<file path="src/rtl/alu_arbiter.sv">
// Round-robin arbiter sharing one combinational ALU between two request ports.
// Latency: result registered, visible one cycle after the grant.
// Backpressure: a port with an unconsumed response is not granted until it drains.
module alu_arbiter #(
    parameter int WIDTH  = 32,
    parameter int CTRL_W = 4
) (
    input  logic              clk_i,
    input  logic              reset_i,

    input  logic              req0_valid_i,
    output logic              req0_ready_o,
    input  logic [WIDTH-1:0]  req0_a_i,
    input  logic [WIDTH-1:0]  req0_b_i,
    input  logic [CTRL_W-1:0] req0_ctrl_i,
    output logic              rsp0_valid_o,
    input  logic              rsp0_ready_i,
    output logic [WIDTH-1:0]  rsp0_result_o,
    output logic              rsp0_carry_o,

    input  logic              req1_valid_i,
    output logic              req1_ready_o,
    input  logic [WIDTH-1:0]  req1_a_i,
    input  logic [WIDTH-1:0]  req1_b_i,
    input  logic [CTRL_W-1:0] req1_ctrl_i,
    output logic              rsp1_valid_o,
    input  logic              rsp1_ready_i,
    output logic [WIDTH-1:0]  rsp1_result_o,
    output logic              rsp1_carry_o,

    output logic [WIDTH-1:0]  alu_a_o,
    output logic [WIDTH-1:0]  alu_b_o,
    output logic [CTRL_W-1:0] alu_ctrl_o,
    input  logic [WIDTH-1:0]  alu_result_i,
    input  logic              alu_carry_i
);

    logic             rsp0_valid_q, rsp0_valid_d;
    logic             rsp1_valid_q, rsp1_valid_d;
    logic             last_grant_q, last_grant_d;
    logic [WIDTH-1:0] rsp0_result_q, rsp1_result_q;
    logic             rsp0_carry_q, rsp1_carry_q;
    logic             elig0, elig1, grant0, grant1;

    always_comb begin
        // Reset masks eligibility so no grant, capture or ALU drive leaks out of reset.
        elig0  = !reset_i && req0_valid_i && (!rsp0_valid_q || rsp0_ready_i);
        elig1  = !reset_i && req1_valid_i && (!rsp1_valid_q || rsp1_ready_i);
        grant0 = elig0 && (!elig1 || last_grant_q);
        grant1 = elig1 && (!elig0 || !last_grant_q);

        last_grant_d = last_grant_q;
        if (grant0) begin
            last_grant_d = 1'b0;
        end else if (grant1) begin
            last_grant_d = 1'b1;
        end

        rsp0_valid_d = grant0 || (rsp0_valid_q && !rsp0_ready_i);
        rsp1_valid_d = grant1 || (rsp1_valid_q && !rsp1_ready_i);

        alu_a_o    = '0;
        alu_b_o    = '0;
        alu_ctrl_o = '0;
        if (grant0) begin
            alu_a_o    = req0_a_i;
            alu_b_o    = req0_b_i;
            alu_ctrl_o = req0_ctrl_i;
        end else if (grant1) begin
            alu_a_o    = req1_a_i;
            alu_b_o    = req1_b_i;
            alu_ctrl_o = req1_ctrl_i;
        end
    end

    always_ff @(posedge clk_i) begin
        if (reset_i) begin
            rsp0_valid_q <= 1'b0;
            rsp1_valid_q <= 1'b0;
            last_grant_q <= 1'b1;
        end else begin
            rsp0_valid_q <= rsp0_valid_d;
            rsp1_valid_q <= rsp1_valid_d;
            last_grant_q <= last_grant_d;
        end
    end

    // Result path is deliberately unreset; the valids qualify it.
    always_ff @(posedge clk_i) begin
        if (grant0) begin
            rsp0_result_q <= alu_result_i;
            rsp0_carry_q  <= alu_carry_i;
        end
        if (grant1) begin
            rsp1_result_q <= alu_result_i;
            rsp1_carry_q  <= alu_carry_i;
        end
    end

    assign req0_ready_o  = grant0;
    assign req1_ready_o  = grant1;
    assign rsp0_valid_o  = rsp0_valid_q;
    assign rsp1_valid_o  = rsp1_valid_q;
    assign rsp0_result_o = rsp0_result_q;
    assign rsp1_result_o = rsp1_result_q;
    assign rsp0_carry_o  = rsp0_carry_q;
    assign rsp1_carry_o  = rsp1_carry_q;

endmodule

</file>
<file path="config.mk">
export PLATFORM = asap7
export DESIGN_NAME = alu_arbiter
export DESIGN_NICKNAME = d
export VERILOG_FILES = /design/src/rtl/alu_arbiter.sv
export SDC_FILE = /design/constraint.sdc
export NUM_CORES = 1
export LEC_CHECK = 0
export BUFFER_PORTS_ARGS = -buffer_cell BUFx2_ASAP7_75t_R
export CAP_MARGIN = 15
export CORE_MARGIN = 1.5
export CORE_UTILIZATION = 43
export CORNER = WC
export CTS_CLUSTER_SIZE = 20
export DETAILED_ROUTE_END_ITERATION = 16
export PLACE_DENSITY_LB_ADDON = 0.15
export SYNTH_ARGS = -nofsm -noshare
export SYNTH_HDL_FRONTEND = slang
export SYNTH_SLANG_ARGS = --single-unit
</file>
<file path="constraint.sdc">
# times in ps, capacitances in fF
create_clock -name clk_i -period 440 [get_ports clk_i]
set_input_delay 66 -clock clk_i [delete_from_list [all_inputs] [get_ports clk_i]]
set_output_delay 66 -clock clk_i [all_outputs]
set_load 5 [all_outputs]
</file>
Word-level counts from Yosys, hierarchy flattened
Cells that the tools add are included.
{"block": "word_totals", "wordCells": 38, "reg_bits": 69, "output_inout_bits": 138}
{"block": "classes", "n_mux": 8, "reduce_logical": 23}
{"op": "$mux W32", "count": 4}
{"op": "$logic_and A1 B1 Y1", "count": 8}
{"op": "$logic_not A1 Y1", "count": 8}
{"op": "$mux W4", "count": 2}
{"op": "$logic_or A1 B1 Y1", "count": 6}
{"op": "$mux W1", "count": 2}
{"op": "$reduce_bool A2 Y1", "count": 1}

Logic depth before layout (Yosys ltp)
Gate-level depths: netlist of the first run.
{"block": "logic_depth", "word_depth": 8, "ltp_mapped": 8, "depth_no_buf": 4}

Least setup slack after synthesis of the first run
OpenSTA, ideal clock, no wires.
{"block": "synth_timing", "kind": "reg2out", "from": "register rsp0_valid_q, in the netlist rsp0_valid_o", "to": "output alu_a_o[25]", "path_slack_ps": 6.0, "arrival_time_ps": 368.0, "path_buffers": 4, "t_required_ps": 374.0, "stages_incl_launch_ff": 9, "path_cell_list": "DFFHQNx1 OR2x2 AND4x1 BUFx6f NOR2x2 BUFx12f BUFx12f AO32x1 BUFx3"}
{"block": "synth_via", "elab_chain_len": 8, "elab_cells_between_ends": 9}
{"element": "start: declaration", "line": "38", "rtl": "logic rsp0_valid_q, rsp0_valid_d;"}
{"element": "start signal: assignment", "line": "82", "rtl": "rsp0_valid_q <= rsp0_valid_d;"}
{"element": "$logic_not A1 Y1 (*)", "line": "47", "rtl": "elig0 = !reset_i && req0_valid_i && (!rsp0_valid_q || rsp0_ready_i);"}
{"element": "$logic_or A1 B1 Y1 (*)", "line": "47"}
{"element": "$logic_and A1 B1 Y1 (*)", "line": "47"}
{"element": "$logic_not A1 Y1", "line": "50", "rtl": "grant1 = elig1 && (!elig0 || !last_grant_q);"}
{"element": "$logic_or A1 B1 Y1", "line": "50"}
{"element": "$logic_and A1 B1 Y1", "line": "50"}
{"element": "$mux W32", "line": "69", "rtl": "end else if (grant1) begin"}
{"element": "$mux W32 (*)", "line": "65", "rtl": "if (grant0) begin"}
{"element": "end: declaration", "line": "31", "rtl": "output logic [WIDTH-1:0] alu_a_o,"}
Mark *: on every way between the ends. The rest lies on a longest branch, timed or not.

Worst setup path in the final report of the first run
{"block": "layout_timing", "from": "register rsp1_valid_q, in the netlist rsp1_valid_o", "to": "output alu_b_o[27]"}
{"block": "layout_via", "elab_chain_len": 7, "elab_cells_between_ends": 9}
{"element": "start: declaration", "line": "39", "rtl": "logic rsp1_valid_q, rsp1_valid_d;"}
{"element": "start signal: assignment", "line": "83", "rtl": "rsp1_valid_q <= rsp1_valid_d;"}
{"element": "$logic_not A1 Y1 (*)", "line": "48", "rtl": "elig1 = !reset_i && req1_valid_i && (!rsp1_valid_q || rsp1_ready_i);"}
{"element": "$logic_or A1 B1 Y1 (*)", "line": "48"}
{"element": "$logic_and A1 B1 Y1 (*)", "line": "48"}
{"element": "$logic_not A1 Y1", "line": "49", "rtl": "grant0 = elig0 && (!elig1 || last_grant_q);"}
{"element": "$logic_or A1 B1 Y1", "line": "49"}
{"element": "$logic_and A1 B1 Y1", "line": "49"}
{"element": "$mux W32 (*)", "line": "65"}
{"element": "end: declaration", "line": "32", "rtl": "output logic [WIDTH-1:0] alu_b_o,"}
Marked as above.

==> summary.json, run 1 <==
{
  "die_x": {"value": 14.3, "unit": "um"},
  "avgSynthCellArea": {"value": 0.117, "unit": "um2"},
  "longest_individual_stage_delay_on_the_worst_path": {"value": 87, "unit": "ps"},
  "finalHoldViolCount": {"value": 0},
  "cts-buffers-inserted": {"value": 9},
  "ys_seq_area_share": {"value": 36.8, "unit": "%"},
  "number_of_distinct_standard_cells_referenced_by_the_synthesized_netlist": {"value": 18},
  "vias_in_the_first_global_route": {"value": 5186},
  "antenna_violating_nets_post_route": {"value": 0},
  "cts_root_buf": {"value": "BUFx4"},
  "wl_m3": {"value": 809, "unit": "um"},
  "cp_num_buf_inv": {"value": 3},
  "area_delta_synth_final": {"value": 40.2, "unit": "%"},
  "gp_congestion": {"value": 0.613},
  "fin_area": {"value": 76.6, "unit": "um2"},
  "clkPwrFrac": {"value": 22.8, "unit": "%"},
  "post_synthesis_cell_area": {"value": 54.6, "unit": "um2"},
  "first_pass_iters": {"value": 4},
  "initial_core_util": {"value": 43.9, "unit": "%"},
  "remaining_drc_errors": {"value": 0},
  "yosysMostFrequentCell": {"value": "INVx1"},
  "power_switching": {"value": 0.183, "unit": "mW"},
  "power_density": {"value": 6950, "unit": "nW/um2"},
  "status": {"value": "finished with violations"},
  "antenna_cells_inserted": {"value": 0},
  "worst_path_dominant_cell_family": {"value": "buffers and inverters"},
  "timing.max_cap.violations": {"value": 0},
  "power.share.combinational": {"value": 41.0, "unit": "%"},
  "final_layout_size_suffix_gt1_share": {"value": 55.4, "unit": "%"},
  "design.portCount": {"value": 313},
  "path_clk_slew": {"value": 33, "unit": "ps"},
  "drt-total-wl": {"value": 1990, "unit": "um"},
  "dpl_cell_area": {"value": 71.3, "unit": "um2"},
  "syn_nets": {"value": 642},
  "final.fill_count": {"value": 683},
  "drt-initial-drc-count": {"value": 193},
  "worst_hold_class": {"value": "input pin to register"},
  "timing.final.setup_violations": {"value": 70},
  "die_area": {"value": 204, "unit": "um2"},
  "yosys_warnings": {"value": 1},
  "worst_hold_slack": {"value": 23.9, "unit": "ps"},
  "grt_max_degree": {"value": 56},
  "worst-endpoint-required": {"value": 374, "unit": "ps"},
  "post_layout_nonfiller_instances": {"value": 789},
  "critical_path.slowest_cell": {"value": "DFFHQNx1"},
  "ys_async_sr_fraction": {"value": 0, "unit": "%"},
  "htreeDepth": {"value": 3},
  "worst_ep_arrival_time": {"value": 445, "unit": "ps"},
  "timing.slew.headroom": {"value": 36.3, "unit": "%"},
  "synth.largest_area_cell": {"value": "DFFHQNx1"},
  "place.detailed.instances": {"value": 764},
  "gr_ovfl_total": {"value": 0},
  "top_cells_by_instance_count_after_synthesis": {"value": "INVx1, DFFHQNx1, AO32x1, BUFx2, BUFx3"},
  "grt_usage": {"value": 11.2, "unit": "%"},
  "cellLeakagePower": {"value": 1020, "unit": "nW"},
  "place.detailed.hpwl": {"value": 1520, "unit": "um"},
  "synth_ff_type": {"value": "DFFHQNx1"},
  "failed_checks": {"value": "negative setup slack"},
  "timing.final.crit_share": {"value": 116, "unit": "%"},
  "detail_route.wl_per_cell": {"value": 2.52, "unit": "um"},
  "vdd_ir_drop_max": {"value": 4.70, "unit": "mV"},
  "power.share.switching": {"value": 34.4, "unit": "%"},
  "regToRegSetupSlack": {"value": 20, "unit": "ps"},
  "crit_path_max_fanout": {"value": 29},
  "setup_repair_after_global_routing_missed_its_margin": {"value": "yes"},
  "rows": {"value": 41},
  "timing.critical_path.to_type": {"value": "output port"},
  "cts-root-to-sink-buffers": {"value": 2},
  "cell_internal_pwr": {"value": 0.348, "unit": "mW"},
  "wl_m4": {"value": 373, "unit": "um"},
  "port_buffers": {"value": 312},
  "design.final.nets": {"value": 878},
  "drt-vias-per-instance": {"value": 7.10},
  "sequential_fraction_of_design_power": {"value": 36.2, "unit": "%"},
  "regArea": {"value": 20.1, "unit": "um2"},
  "worst_skew_pair.late_latency": {"value": 89, "unit": "ps"},
  "maxClockFrequency": {"value": 1960, "unit": "MHz"},
  "tritoncts": {"value": "done"},
  "multi_input_comb_area": {"value": 21.5, "unit": "um2"},
  "post-synth-top-area-fraction": {"value": 36.8, "unit": "%"},
  "ys_seq_elements": {"value": 69},
  "vias": {"value": 5605},
  "maxSlewViolCount": {"value": 0},
  "cell_count_after_synthesis": {"value": 467},
  "core": {"value": 124, "unit": "um2"},
  "wirelength_m2": {"value": 599, "unit": "um"},
  "crit_chain": {"value": "NOR2x1 > OR4x2 > BUFx3 > BUFx12f > AO32x1 > BUFx3"},
  "worstSetupStartpointType": {"value": "register"},
  "timing.final.crit_period": {"value": 511, "unit": "ps"},
  "total_power": {"value": 0.533, "unit": "mW"},
  "synth.top_cells.by_area": {"value": "DFFHQNx1, AO32x1, BUFx3"},
  "worst_slew_pin_slew": {"value": 204, "unit": "ps"},
  "die-height": {"value": 14.3, "unit": "um"},
  "clock_skew": {"value": 4.46, "unit": "ps"},
  "classification_of_the_worst_setup_path": {"value": "register to output port"},
  "path_common_cell": {"value": "BUFx3"},
  "tritoncts_num_sinks": {"value": 69},
  "final.setup.worst_slack": {"value": -71.3, "unit": "ps"},
  "grt_pass1_wl": {"value": 2910, "unit": "um"}
}
worst reg2reg max path: cells and delay by family, from the launching register on:
kind	cells	stage delay [ps]
compound gates	1	46
buf+inv	3	140
simple gates	3	127
flops	1	87
cells in the final DEF (no fill, tap or decap):
cell	n
AO21x1	35
BUFx2	253
OR3x1	34
BUFx3	70
OA21x2	34
BUFx12f	8
AO32x1	68
INVx1	71
OR2x2	1
BUFx6f	4
BUFx24	1
BUFx4	11
BUFx10	3
AND3x1	34
NOR2x2	1
NAND2x1	1
DFFHQNx1	69
INVx3	1
AND2x2	1
AND4x2	1
OR4x2	1
NAND2x2	1
INVx2	1
NOR2x1	3
metrics by stage:
stage / util [%] / TNS (ps) / worst slack (ps)
finish: 61.6 / -4617 / -71.3
global route: 61.6 / -5836 / -89.0
detailed placement: 57.3 / 0 / 3.28
floorplan: - / 0 / 6.04
global placement: 57.3 / 0 / 5.05
CTS: 61.7 / -4557 / -69.1
per-layer routing:
layer | vias up | part of all wire [%] | track usage, %
M1 | 2037 | - | -
M6 | 2 | 0.10 | 0.149
M4 | 195 | 19 | 9.72
M2 | 2750 | 30 | 20.2
M3 | 619 | 41 | 19.2
M5 | 2 | 10 | 6.88
M7 | - | 0 | 0
kinds of logic (layout without fill, tap and decap cells):
family / after synthesis / after routing / synth area share [%]
simple gates: 78 / 78 / 12.6
flops: 69 / 69 / 36.8
compound gates: 137 / 137 / 26.5
buf+inv: 183 / 423 / 24.1
final timing paths:
path                                   startpoint           endpoint  depth (start not counted)
worst min register to register  rsp0_result_o[16]  rsp0_result_o[16]                          2
worst min-delay path              alu_result_i[5]   rsp0_result_o[5]                          3
worst max-delay path                 rsp1_valid_o        alu_b_o[27]                          6
worst max register to register       rsp1_valid_o   rsp0_result_o[0]                          7
power groups by stage:
stage | clock network, mW | registers [mW] | logic [mW]
2_1_floorplan | 0 | 0.197 | 0.155
3_3_place_gp | 0 | 0.198 | 0.208
3_5_place_dp | 0 | 0.198 | 0.209
4_1_cts | 0.123 | 0.193 | 0.220
5_1_grt | 0.128 | 0.194 | 0.226
6_report | 0.121 | 0.193 | 0.218
state kept, by name (all words and copies together), names as in the netlist:
signal         flops
rsp0_result_o     32
rsp0_valid_o       1
rsp1_valid_o       1
rsp1_carry_o       1
last_grant_q       1
rsp1_result_o     32
rsp0_carry_o       1
layout make-up:
cell class | instances | share of cell area, %
Inverter | 72 | 4.13
Tap cell | 82 | 3.12
Clock inverter | 1 | 0.0951
Sequential cell | 69 | 26.3
Clock buffer | 14 | 2.66
Timing Repair Buffer | 336 | 35.7
Multi-Input combinational cell | 215 | 28.0
what timing repair did:
action,in CTS,in global routing
hold buffers,0,0
setup buffers,7,1
pin swaps,8,1
gates resized for setup,100,3
setup endpoints to repair,70,85
cloned,4,0
(Power assumes the default switching activity.)
==> run 2, diff against run 1 <==
CORE_UTILIZATION = 44   (was 43)
CTS_BUF_LIST = BUFx2_ASAP7_75t_R   (was unset)
==> run 2 against run 1 <==
  * Largest cell class unchanged
  * Utilization up 0.39 points
  * Register-to-register slack worse by 9 ps
  * Cell count up 0.13%
  * Fmax down 2.0%
  * The flow still finishes with violations (negative setup slack)
  * Sequential power about the same
==> summary.json, run 2 (synthesis results as in run 1) <==
{
  "final.setup.worst_slack": {"value": -81.8, "unit": "ps", "change": "was -71.3 ps"},
  "detail_route.wl_per_cell": {"value": 2.42, "unit": "um", "change": "was 2.52 um"},
  "grt_usage": {"value": 11.1, "unit": "%", "change": "was 11.2%"},
  "clock_skew": {"value": 9.37, "unit": "ps", "change": "was 4.46 ps"},
  "timing.rr.start": {"value": "rsp1_valid_o", "change": "unchanged"},
  "cts_root_buf": {"value": "BUFx2", "change": "was BUFx4"},
  "worst_ep_arrival_time": {"value": 456, "unit": "ps", "change": "was 445 ps"},
  "regArea": {"value": 20.1, "unit": "um2", "change": "unchanged"},
  "vias_in_the_first_global_route": {"value": 5189, "change": "was 5186"},
  "whs_path_depth": {"value": 3, "change": "unchanged"},
  "gp_congestion": {"value": 0.615, "change": "was 0.613"},
  "timing.slew.headroom": {"value": 36.0, "unit": "%", "change": "was 36.3%"},
  "worst-endpoint-required": {"value": 374, "unit": "ps", "change": "about the same"},
  "grt_pass1_wl": {"value": 2760, "unit": "um", "change": "was 2910 um"},
  "crit_path_max_fanout": {"value": 47, "change": "was 29"},
  "tritoncts": {"value": "done", "change": "unchanged"},
  "classification_of_the_worst_setup_path": {"value": "register to output port", "change": "unchanged"},
  "layout.cells.most_common": {"value": "BUFx2", "change": "unchanged"},
  "design.portCount": {"value": 313, "change": "unchanged"},
  "finalHoldViolCount": {"value": 0, "change": "unchanged"},
  "worst_skew_pair.late_latency": {"value": 96, "unit": "ps", "change": "was 89 ps"},
  "rows": {"value": 40, "change": "was 41"},
  "htreeDepth": {"value": 3, "change": "unchanged"},
  "timing.final.crit_period": {"value": 522, "unit": "ps", "change": "was 511 ps"},
  "drt-vias-per-instance": {"value": 6.86, "change": "was 7.10"},
  "power_density": {"value": 6460, "unit": "nW/um2", "change": "was 6950 nW/um2"},
  "initial_core_util": {"value": 45.5, "unit": "%", "change": "was 43.9%"},
  "place.detailed.hpwl": {"value": 1530, "unit": "um", "change": "was 1520 um"},
  "timing.final.setup_violations": {"value": 70, "change": "unchanged"},
  "worst_hold_slack": {"value": 9.53, "unit": "ps", "change": "was 23.9 ps"},
  "r2r_cells": {"value": 6, "change": "was 7"},
  "worst_hold_class": {"value": "input pin to register", "change": "unchanged"},
  "total_power": {"value": 0.482, "unit": "mW", "change": "was 0.533 mW"},
  "timing.critical_path.to_type": {"value": "output port", "change": "unchanged"},
  "antenna_cells_inserted": {"value": 0, "change": "unchanged"},
  "regToRegSetupSlack": {"value": 11, "unit": "ps", "change": "was 20 ps"},
  "tritoncts_num_sinks": {"value": 69, "change": "unchanged"},
  "design.final.nets": {"value": 881, "change": "was 878"},
  "most-common-layout-cells": {"value": "BUFx2, INVx1, BUFx3, DFFHQNx1, AO32x1", "change": "unchanged"},
  "worstSetupStartpointType": {"value": "register", "change": "unchanged"},
  "final.fill_count": {"value": 725, "change": "was 683"},
  "failed_checks": {"value": "negative setup slack", "change": "unchanged"},
  "grt_max_degree": {"value": 48, "change": "was 56"},
  "die_area": {"value": 200, "unit": "um2", "change": "was 204 um2"},
  "port_buffers": {"value": 312, "change": "unchanged"},
  "cts-buffers-inserted": {"value": 9, "change": "unchanged"},
  "setup_repair_after_global_routing_missed_its_margin": {"value": "yes", "change": "unchanged"},
  "die-height": {"value": 14.1, "unit": "um", "change": "was 14.3 um"},
  "core": {"value": 120, "unit": "um2", "change": "was 124 um2"},
  "timing.final.crit_share": {"value": 119, "unit": "%", "change": "was 116%"},
  "whs_endpoint": {"value": "rsp0_result_o[31]", "change": "was rsp0_result_o[5]"},
  "multi_input_comb_area": {"value": 21.4, "unit": "um2", "change": "was 21.5 um2"},
  "worst_slew_pin_slew": {"value": 205, "unit": "ps", "change": "was 204 ps"},
  "drt-total-wl": {"value": 1910, "unit": "um", "change": "was 1990 um"},
  "first_pass_iters": {"value": 4, "change": "unchanged"},
  "cellLeakagePower": {"value": 949, "unit": "nW", "change": "was 1020 nW"},
  "vdd_ir_drop_max": {"value": 3.91, "unit": "mV", "change": "was 4.70 mV"},
  "timing.max_cap.violations": {"value": 0, "change": "unchanged"},
  "remaining_drc_errors": {"value": 0, "change": "unchanged"},
  "path_clk_slew": {"value": 59, "unit": "ps", "change": "was 33 ps"},
  "maxClockFrequency": {"value": 1920, "unit": "MHz", "change": "was 1960 MHz"},
  "vias": {"value": 5416, "change": "was 5605"},
  "die_x": {"value": 14.1, "unit": "um", "change": "was 14.3 um"},
  "gr_ovfl_total": {"value": 0, "change": "unchanged"},
  "min_from": {"value": "alu_result_i[31]", "change": "was alu_result_i[5]"},
  "cts-root-to-sink-buffers": {"value": 2, "change": "unchanged"},
  "antenna_violating_nets_post_route": {"value": 0, "change": "unchanged"},
  "status": {"value": "finished with violations", "change": "unchanged"},
  "drt-initial-drc-count": {"value": 128, "change": "was 193"},
  "area_delta_synth_final": {"value": 36.4, "unit": "%", "change": "was 40.2%"},
  "crit-reg2reg-capture": {"value": "rsp0_result_o[1]", "change": "was rsp0_result_o[0]"},
  "final_layout_size_suffix_gt1_share": {"value": 55.2, "unit": "%", "change": "was 55.4%"},
  "maxSlewViolCount": {"value": 0, "change": "unchanged"}
}
run 2: changes by cell type in the layout (fill, tap and decap cells not counted), moves of 2 or more:
cell     delta
INVx4       +2
BUFx12f     -7
BUFx10      -2
BUFx4      -11
BUFx2      +18
run 2: per-stage QoR:
step | setup TNS, ps | setup slack (ps) | utilization [%] | instances | cell area (um2)
after global routing | -6852 | -105 | 62.0 | 790 | 74.5
after floorplan | 0 | 6.04 | - | 467 | 54.6
final | -5397 | -81.8 | 62.0 | 790 | 74.5
after CTS | -5269 | -82.9 | 61.5 | 782 | 73.9
after global placement | 0 | 17.9 | 59.5 | 766 | 71.5
after detailed placement | 0 | 12.5 | 59.5 | 766 | 71.5
run 2: timing repair:
| action | CTS | global route |
|---|---|---|
| hold buffers | 0 | 7 |
| gates resized for setup | 71 | 2 |
| setup endpoints to repair | 70 | 92 |
| pin swaps | 1 | 0 |
| hold endpoints to repair | 0 | 7 |
| setup buffers | 1 | 1 |
run 2: critical path, stage by stage, from the launching register on:
cell      delay, ps
DFFHQNx1         94
NOR2x1           32
OR4x1            76
BUFx10           58
AO32x1           56
BUFx3            38
run 2: metal layers:
metal  wire [um]  track usage, %  vias to the layer above
M1             -               -                     2043
M2           570            19.9                     2610
M3           739            18.7                      559
M4           375            10.0                      204
M5           224            6.93                        0
M6             0               0                        0
M7             0               0                        -
run 2: cell type report:
| cell class | count | share of cell area (%) |
|---|---|---|
| Timing Repair Buffer | 339 | 35.4 |
| Multi-Input combinational cell | 215 | 28.7 |
| Sequential cell | 69 | 27.0 |
| Inverter | 72 | 4.23 |
| Tap cell | 80 | 3.13 |
| Clock buffer | 9 | 0.880 |
| Clock inverter | 6 | 0.646 |
run 2: worst max path at each step:
stage,to,from,slack (ps),cells past startpoint
6_report,alu_b_o[5],rsp1_valid_o,-82,5
5_1_grt,req0_ready_o,rsp1_valid_o,-105,6
4_1_cts,req0_ready_o,rsp1_valid_o,-83,6
3_5_place_dp,alu_a_o[15],reset_i,12,7
3_3_place_gp,alu_a_o[17],reset_i,18,7
2_1_floorplan,alu_a_o[25],rsp0_valid_o,6,8
run 2: where the power goes:
group	internal, mW	switching, mW
combinational	0.0893	0.125
clock	0.0212	0.0539
sequential	0.185	0.00690
==> run 3, diff against run 2 <==
BUFFER_PORTS_ARGS = unset   (was -buffer_cell BUFx2_ASAP7_75t_R)
CORE_UTILIZATION = 60   (was 44)
DONT_BUFFER_PORTS = 1   (was unset)
==> run 3 against run 2 <==
  * Critical path type unchanged
  * Largest power group is now registers
  * Setup slack improved by 12 ps
  * The flow still finishes with violations (negative setup slack)
  * Wire length fell by 8.0%
  * Sequential share of layout area rose by 9.6 points
  * Largest cell class is now multi-input gates
  * Critical path depth did not move
==> summary.json, run 3 (synthesis results as in run 1) <==
{
  "final_layout_size_suffix_gt1_share": {"value": 43.3, "unit": "%", "change": "was 55.2%"},
  "antenna_cells_inserted": {"value": 0, "change": "unchanged"},
  "die-height": {"value": 12.5, "unit": "um", "change": "was 14.1 um"},
  "regToRegSetupSlack": {"value": 16, "unit": "ps", "change": "was 11 ps"},
  "longest_individual_stage_delay_on_the_worst_path": {"value": 87, "unit": "ps", "change": "was 94 ps"},
  "worst_hold_class": {"value": "input pin to register", "change": "unchanged"},
  "power_density": {"value": 7670, "unit": "nW/um2", "change": "was 6460 nW/um2"},
  "classification_of_the_worst_setup_path": {"value": "register to output port", "change": "unchanged"},
  "crit_path_end": {"value": "alu_b_o[8]", "change": "was alu_b_o[5]"},
  "r2r_cells": {"value": 7, "change": "was 6"},
  "die_x": {"value": 12.5, "unit": "um", "change": "was 14.1 um"},
  "timing.critical_path.to_type": {"value": "output port", "change": "unchanged"},
  "grt_usage": {"value": 12.5, "unit": "%", "change": "was 11.1%"},
  "maxClockFrequency": {"value": 1960, "unit": "MHz", "change": "was 1920 MHz"},
  "timing.critical_path.from": {"value": "rsp0_valid_o", "change": "was rsp1_valid_o"},
  "cts_root_buf": {"value": "BUFx2", "change": "unchanged"},
  "dpl_cell_area": {"value": 48.0, "unit": "um2", "change": "was 71.5 um2"},
  "timing.final.crit_period": {"value": 510, "unit": "ps", "change": "was 522 ps"},
  "htreeDepth": {"value": 3, "change": "unchanged"},
  "timing.rr.start": {"value": "rsp1_valid_o", "change": "unchanged"},
  "drt-vias-per-instance": {"value": 8.95, "change": "was 6.86"},
  "gp_congestion": {"value": 0.586, "change": "was 0.615"},
  "cts-buffers-inserted": {"value": 9, "change": "unchanged"},
  "crit-reg2reg-capture": {"value": "rsp0_result_o[12]", "change": "was rsp0_result_o[1]"},
  "antenna_violating_nets_post_route": {"value": 0, "change": "unchanged"},
  "path_depth": {"value": 5, "change": "unchanged"},
  "cell_internal_pwr": {"value": 0.255, "unit": "mW", "change": "was 0.295 mW"},
  "first_pass_iters": {"value": 6, "change": "was 4"},
  "place.detailed.hpwl": {"value": 1310, "unit": "um", "change": "was 1530 um"},
  "vdd_ir_drop_max": {"value": 2.61, "unit": "mV", "change": "was 3.91 mV"},
  "setup_repair_after_global_routing_missed_its_margin": {"value": "yes", "change": "unchanged"},
  "rows": {"value": 34, "change": "was 40"},
  "most-common-layout-cells": {"value": "INVx1, DFFHQNx1, AO32x2, BUFx2, AO21x1", "change": "was BUFx2, INVx1, BUFx3, DFFHQNx1, AO32x1"},
  "finalHoldViolCount": {"value": 0, "change": "unchanged"},
  "post_layout_nonfiller_instances": {"value": 504, "change": "was 790"},
  "timing.max_cap.violations": {"value": 0, "change": "unchanged"},
  "crit_path_max_fanout": {"value": 34, "change": "was 47"},
  "design.final.nets": {"value": 608, "change": "was 881"},
  "timing.final.crit_share": {"value": 116, "unit": "%", "change": "was 119%"},
  "grt_max_degree": {"value": 74, "change": "was 48"},
  "core": {"value": 87.2, "unit": "um2", "change": "was 120 um2"},
  "cellLeakagePower": {"value": 661, "unit": "nW", "change": "was 949 nW"},
  "grt_pass1_wl": {"value": 2460, "unit": "um", "change": "was 2760 um"},
  "power_switching": {"value": 0.166, "unit": "mW", "change": "was 0.185 mW"},
  "tritoncts_num_sinks": {"value": 69, "change": "unchanged"},
  "maxSlewViolCount": {"value": 0, "change": "unchanged"},
  "finalSetupTns": {"value": -4329, "unit": "ps", "change": "was -5397 ps"},
  "status": {"value": "finished with violations", "change": "unchanged"},
  "drt-total-wl": {"value": 1760, "unit": "um", "change": "was 1910 um"},
  "worst_path_dominant_cell_family": {"value": "simple AND/OR/NAND/NOR gates", "change": "unchanged"},
  "clkPwrFrac": {"value": 16.2, "unit": "%", "change": "was 15.6%"},
  "cts-root-to-sink-buffers": {"value": 2, "change": "unchanged"},
  "vias_in_the_first_global_route": {"value": 3818, "change": "was 5189"},
  "remaining_drc_errors": {"value": 0, "change": "unchanged"},
  "crit_chain": {"value": "OR2x2 > AND4x2 > NOR2x2 > BUFx12f > AO32x2", "change": "was NOR2x1 > OR4x1 > BUFx10 > AO32x1 > BUFx3"},
  "port_buffers": {"value": 0, "change": "was 312"},
  "worst_ep_arrival_time": {"value": 444, "unit": "ps", "change": "was 456 ps"},
  "layout.cells.most_common": {"value": "INVx1", "change": "was BUFx2"},
  "final.setup.worst_slack": {"value": -69.9, "unit": "ps", "change": "was -81.8 ps"},
  "final.fill_count": {"value": 451, "change": "was 725"},
  "detail_route.wl_per_cell": {"value": 3.49, "unit": "um", "change": "was 2.42 um"},
  "die_area": {"value": 157, "unit": "um2", "change": "was 200 um2"},
  "initial_core_util": {"value": 62.6, "unit": "%", "change": "was 45.5%"},
  "place.detailed.instances": {"value": 436, "change": "was 766"},
  "clock_skew": {"value": 9.93, "unit": "ps", "change": "was 9.37 ps"},
  "worst_slew_pin_slew": {"value": 193, "unit": "ps", "change": "was 205 ps"},
  "failed_checks": {"value": "negative setup slack", "change": "unchanged"},
  "worst-endpoint-required": {"value": 374, "unit": "ps", "change": "about the same"},
  "worst_skew_pair.late_latency": {"value": 92, "unit": "ps", "change": "was 96 ps"},
  "power.share.switching": {"value": 39.4, "unit": "%", "change": "was 38.5%"},
  "timing.final.setup_violations": {"value": 69, "change": "was 70"},
  "tritoncts": {"value": "done", "change": "unchanged"},
  "worstSetupStartpointType": {"value": "register", "change": "unchanged"},
  "gr_ovfl_total": {"value": 0, "change": "unchanged"},
  "path_clk_slew": {"value": 50, "unit": "ps", "change": "was 59 ps"},
  "area_delta_synth_final": {"value": 0.587, "unit": "%", "change": "was 36.4%"},
  "finish.utilization": {"value": 63.0, "unit": "%", "change": "was 62.0%"},
  "power.share.combinational": {"value": 38.3, "unit": "%", "change": "was 44.5%"},
  "critical_path.slowest_cell": {"value": "DFFHQNx1", "change": "unchanged"},
  "vias": {"value": 4510, "change": "was 5416"},
  "cp_num_buf_inv": {"value": 1, "change": "was 2"},
  "design.portCount": {"value": 313, "change": "unchanged"},
  "timing.slew.headroom": {"value": 39.8, "unit": "%", "change": "was 36.0%"},
  "fin_area": {"value": 55.0, "unit": "um2", "change": "was 74.5 um2"},
  "sequential_fraction_of_design_power": {"value": 45.5, "unit": "%", "change": "was 39.9%"},
  "drt-initial-drc-count": {"value": 117, "change": "was 128"}
}
-- run 3: timing repair --
action | in CTS | in global routing
endpoints found under the hold margin | 35 | 11
resized for setup | 88 | 7
pin swaps | 25 | 15
setup buffers | 6 | 1
cloned | 2 | 0
endpoints found under the setup margin | 69 | 90
hold buffers | 36 | 11
-- run 3: metal layers --
metal  track usage [%]  routed length (um)  share of wire (%)
M2                21.9                 477                 27
M3                20.9                 685                 39
M5                8.39                 213                 12
M6               0.428                   6               0.34
M7                   0                   0                  0
M4                11.2                 376                 21
-- run 3: power by group through the flow --
stage               Sequential (mW)  Clock (mW)  Combinational (mW)
finish                        0.192      0.0682               0.161
global route                  0.193      0.0726               0.167
CTS                           0.192      0.0684               0.161
detailed placement            0.198           0               0.149
global placement              0.198           0               0.148
floorplan                     0.197           0               0.155
-- run 3: per-stage QoR --
| step | total power, mW | setup WS, ps | hold WS, ps |
|---|---|---|---|
| floorplan | 0.352 | 6.04 | 89.6 |
| global placement | 0.346 | 31.8 | 94.5 |
| detailed placement | 0.347 | 25.9 | 94.9 |
| CTS | 0.421 | -68.8 | 2.58 |
| global route | 0.433 | -84.6 | 0.0280 |
| finish | 0.422 | -69.9 | 6.19 |
-- run 3: area by class of cell --
cell class,instances,area [um2],area share [%]
flip-flops and latches,69,20.1,36.6
well taps,68,1.98,3.61
multi-input cells,215,22.5,40.8
inverters,72,3.18,5.78
clock inverters,3,0.204,0.371
repair buffers,66,6.23,11.3
clock buffers,11,0.802,1.46
-- run 3: how the worst min path moves through the flow --
stage	start	to	cells past startpoint
final	rsp0_ready_i	rsp0_valid_o	3
after global routing	alu_result_i[15]	rsp1_result_o[15]	2
after CTS	reset_i	last_grant_q	3
after detailed placement	alu_result_i[13]	rsp0_result_o[13]	2
after global placement	alu_result_i[5]	rsp0_result_o[5]	2
after floorplan	reset_i	rsp1_valid_o	2
-- run 3: worst reg2reg max path: stages, from the launching register on --
cell and delay (ps):
DFFHQNx1 90, NOR2x1 30, OR4x2 94, BUFx3 45
NAND2x2 25, BUFx4f 43, BUFx6f 41, AO21x1 39
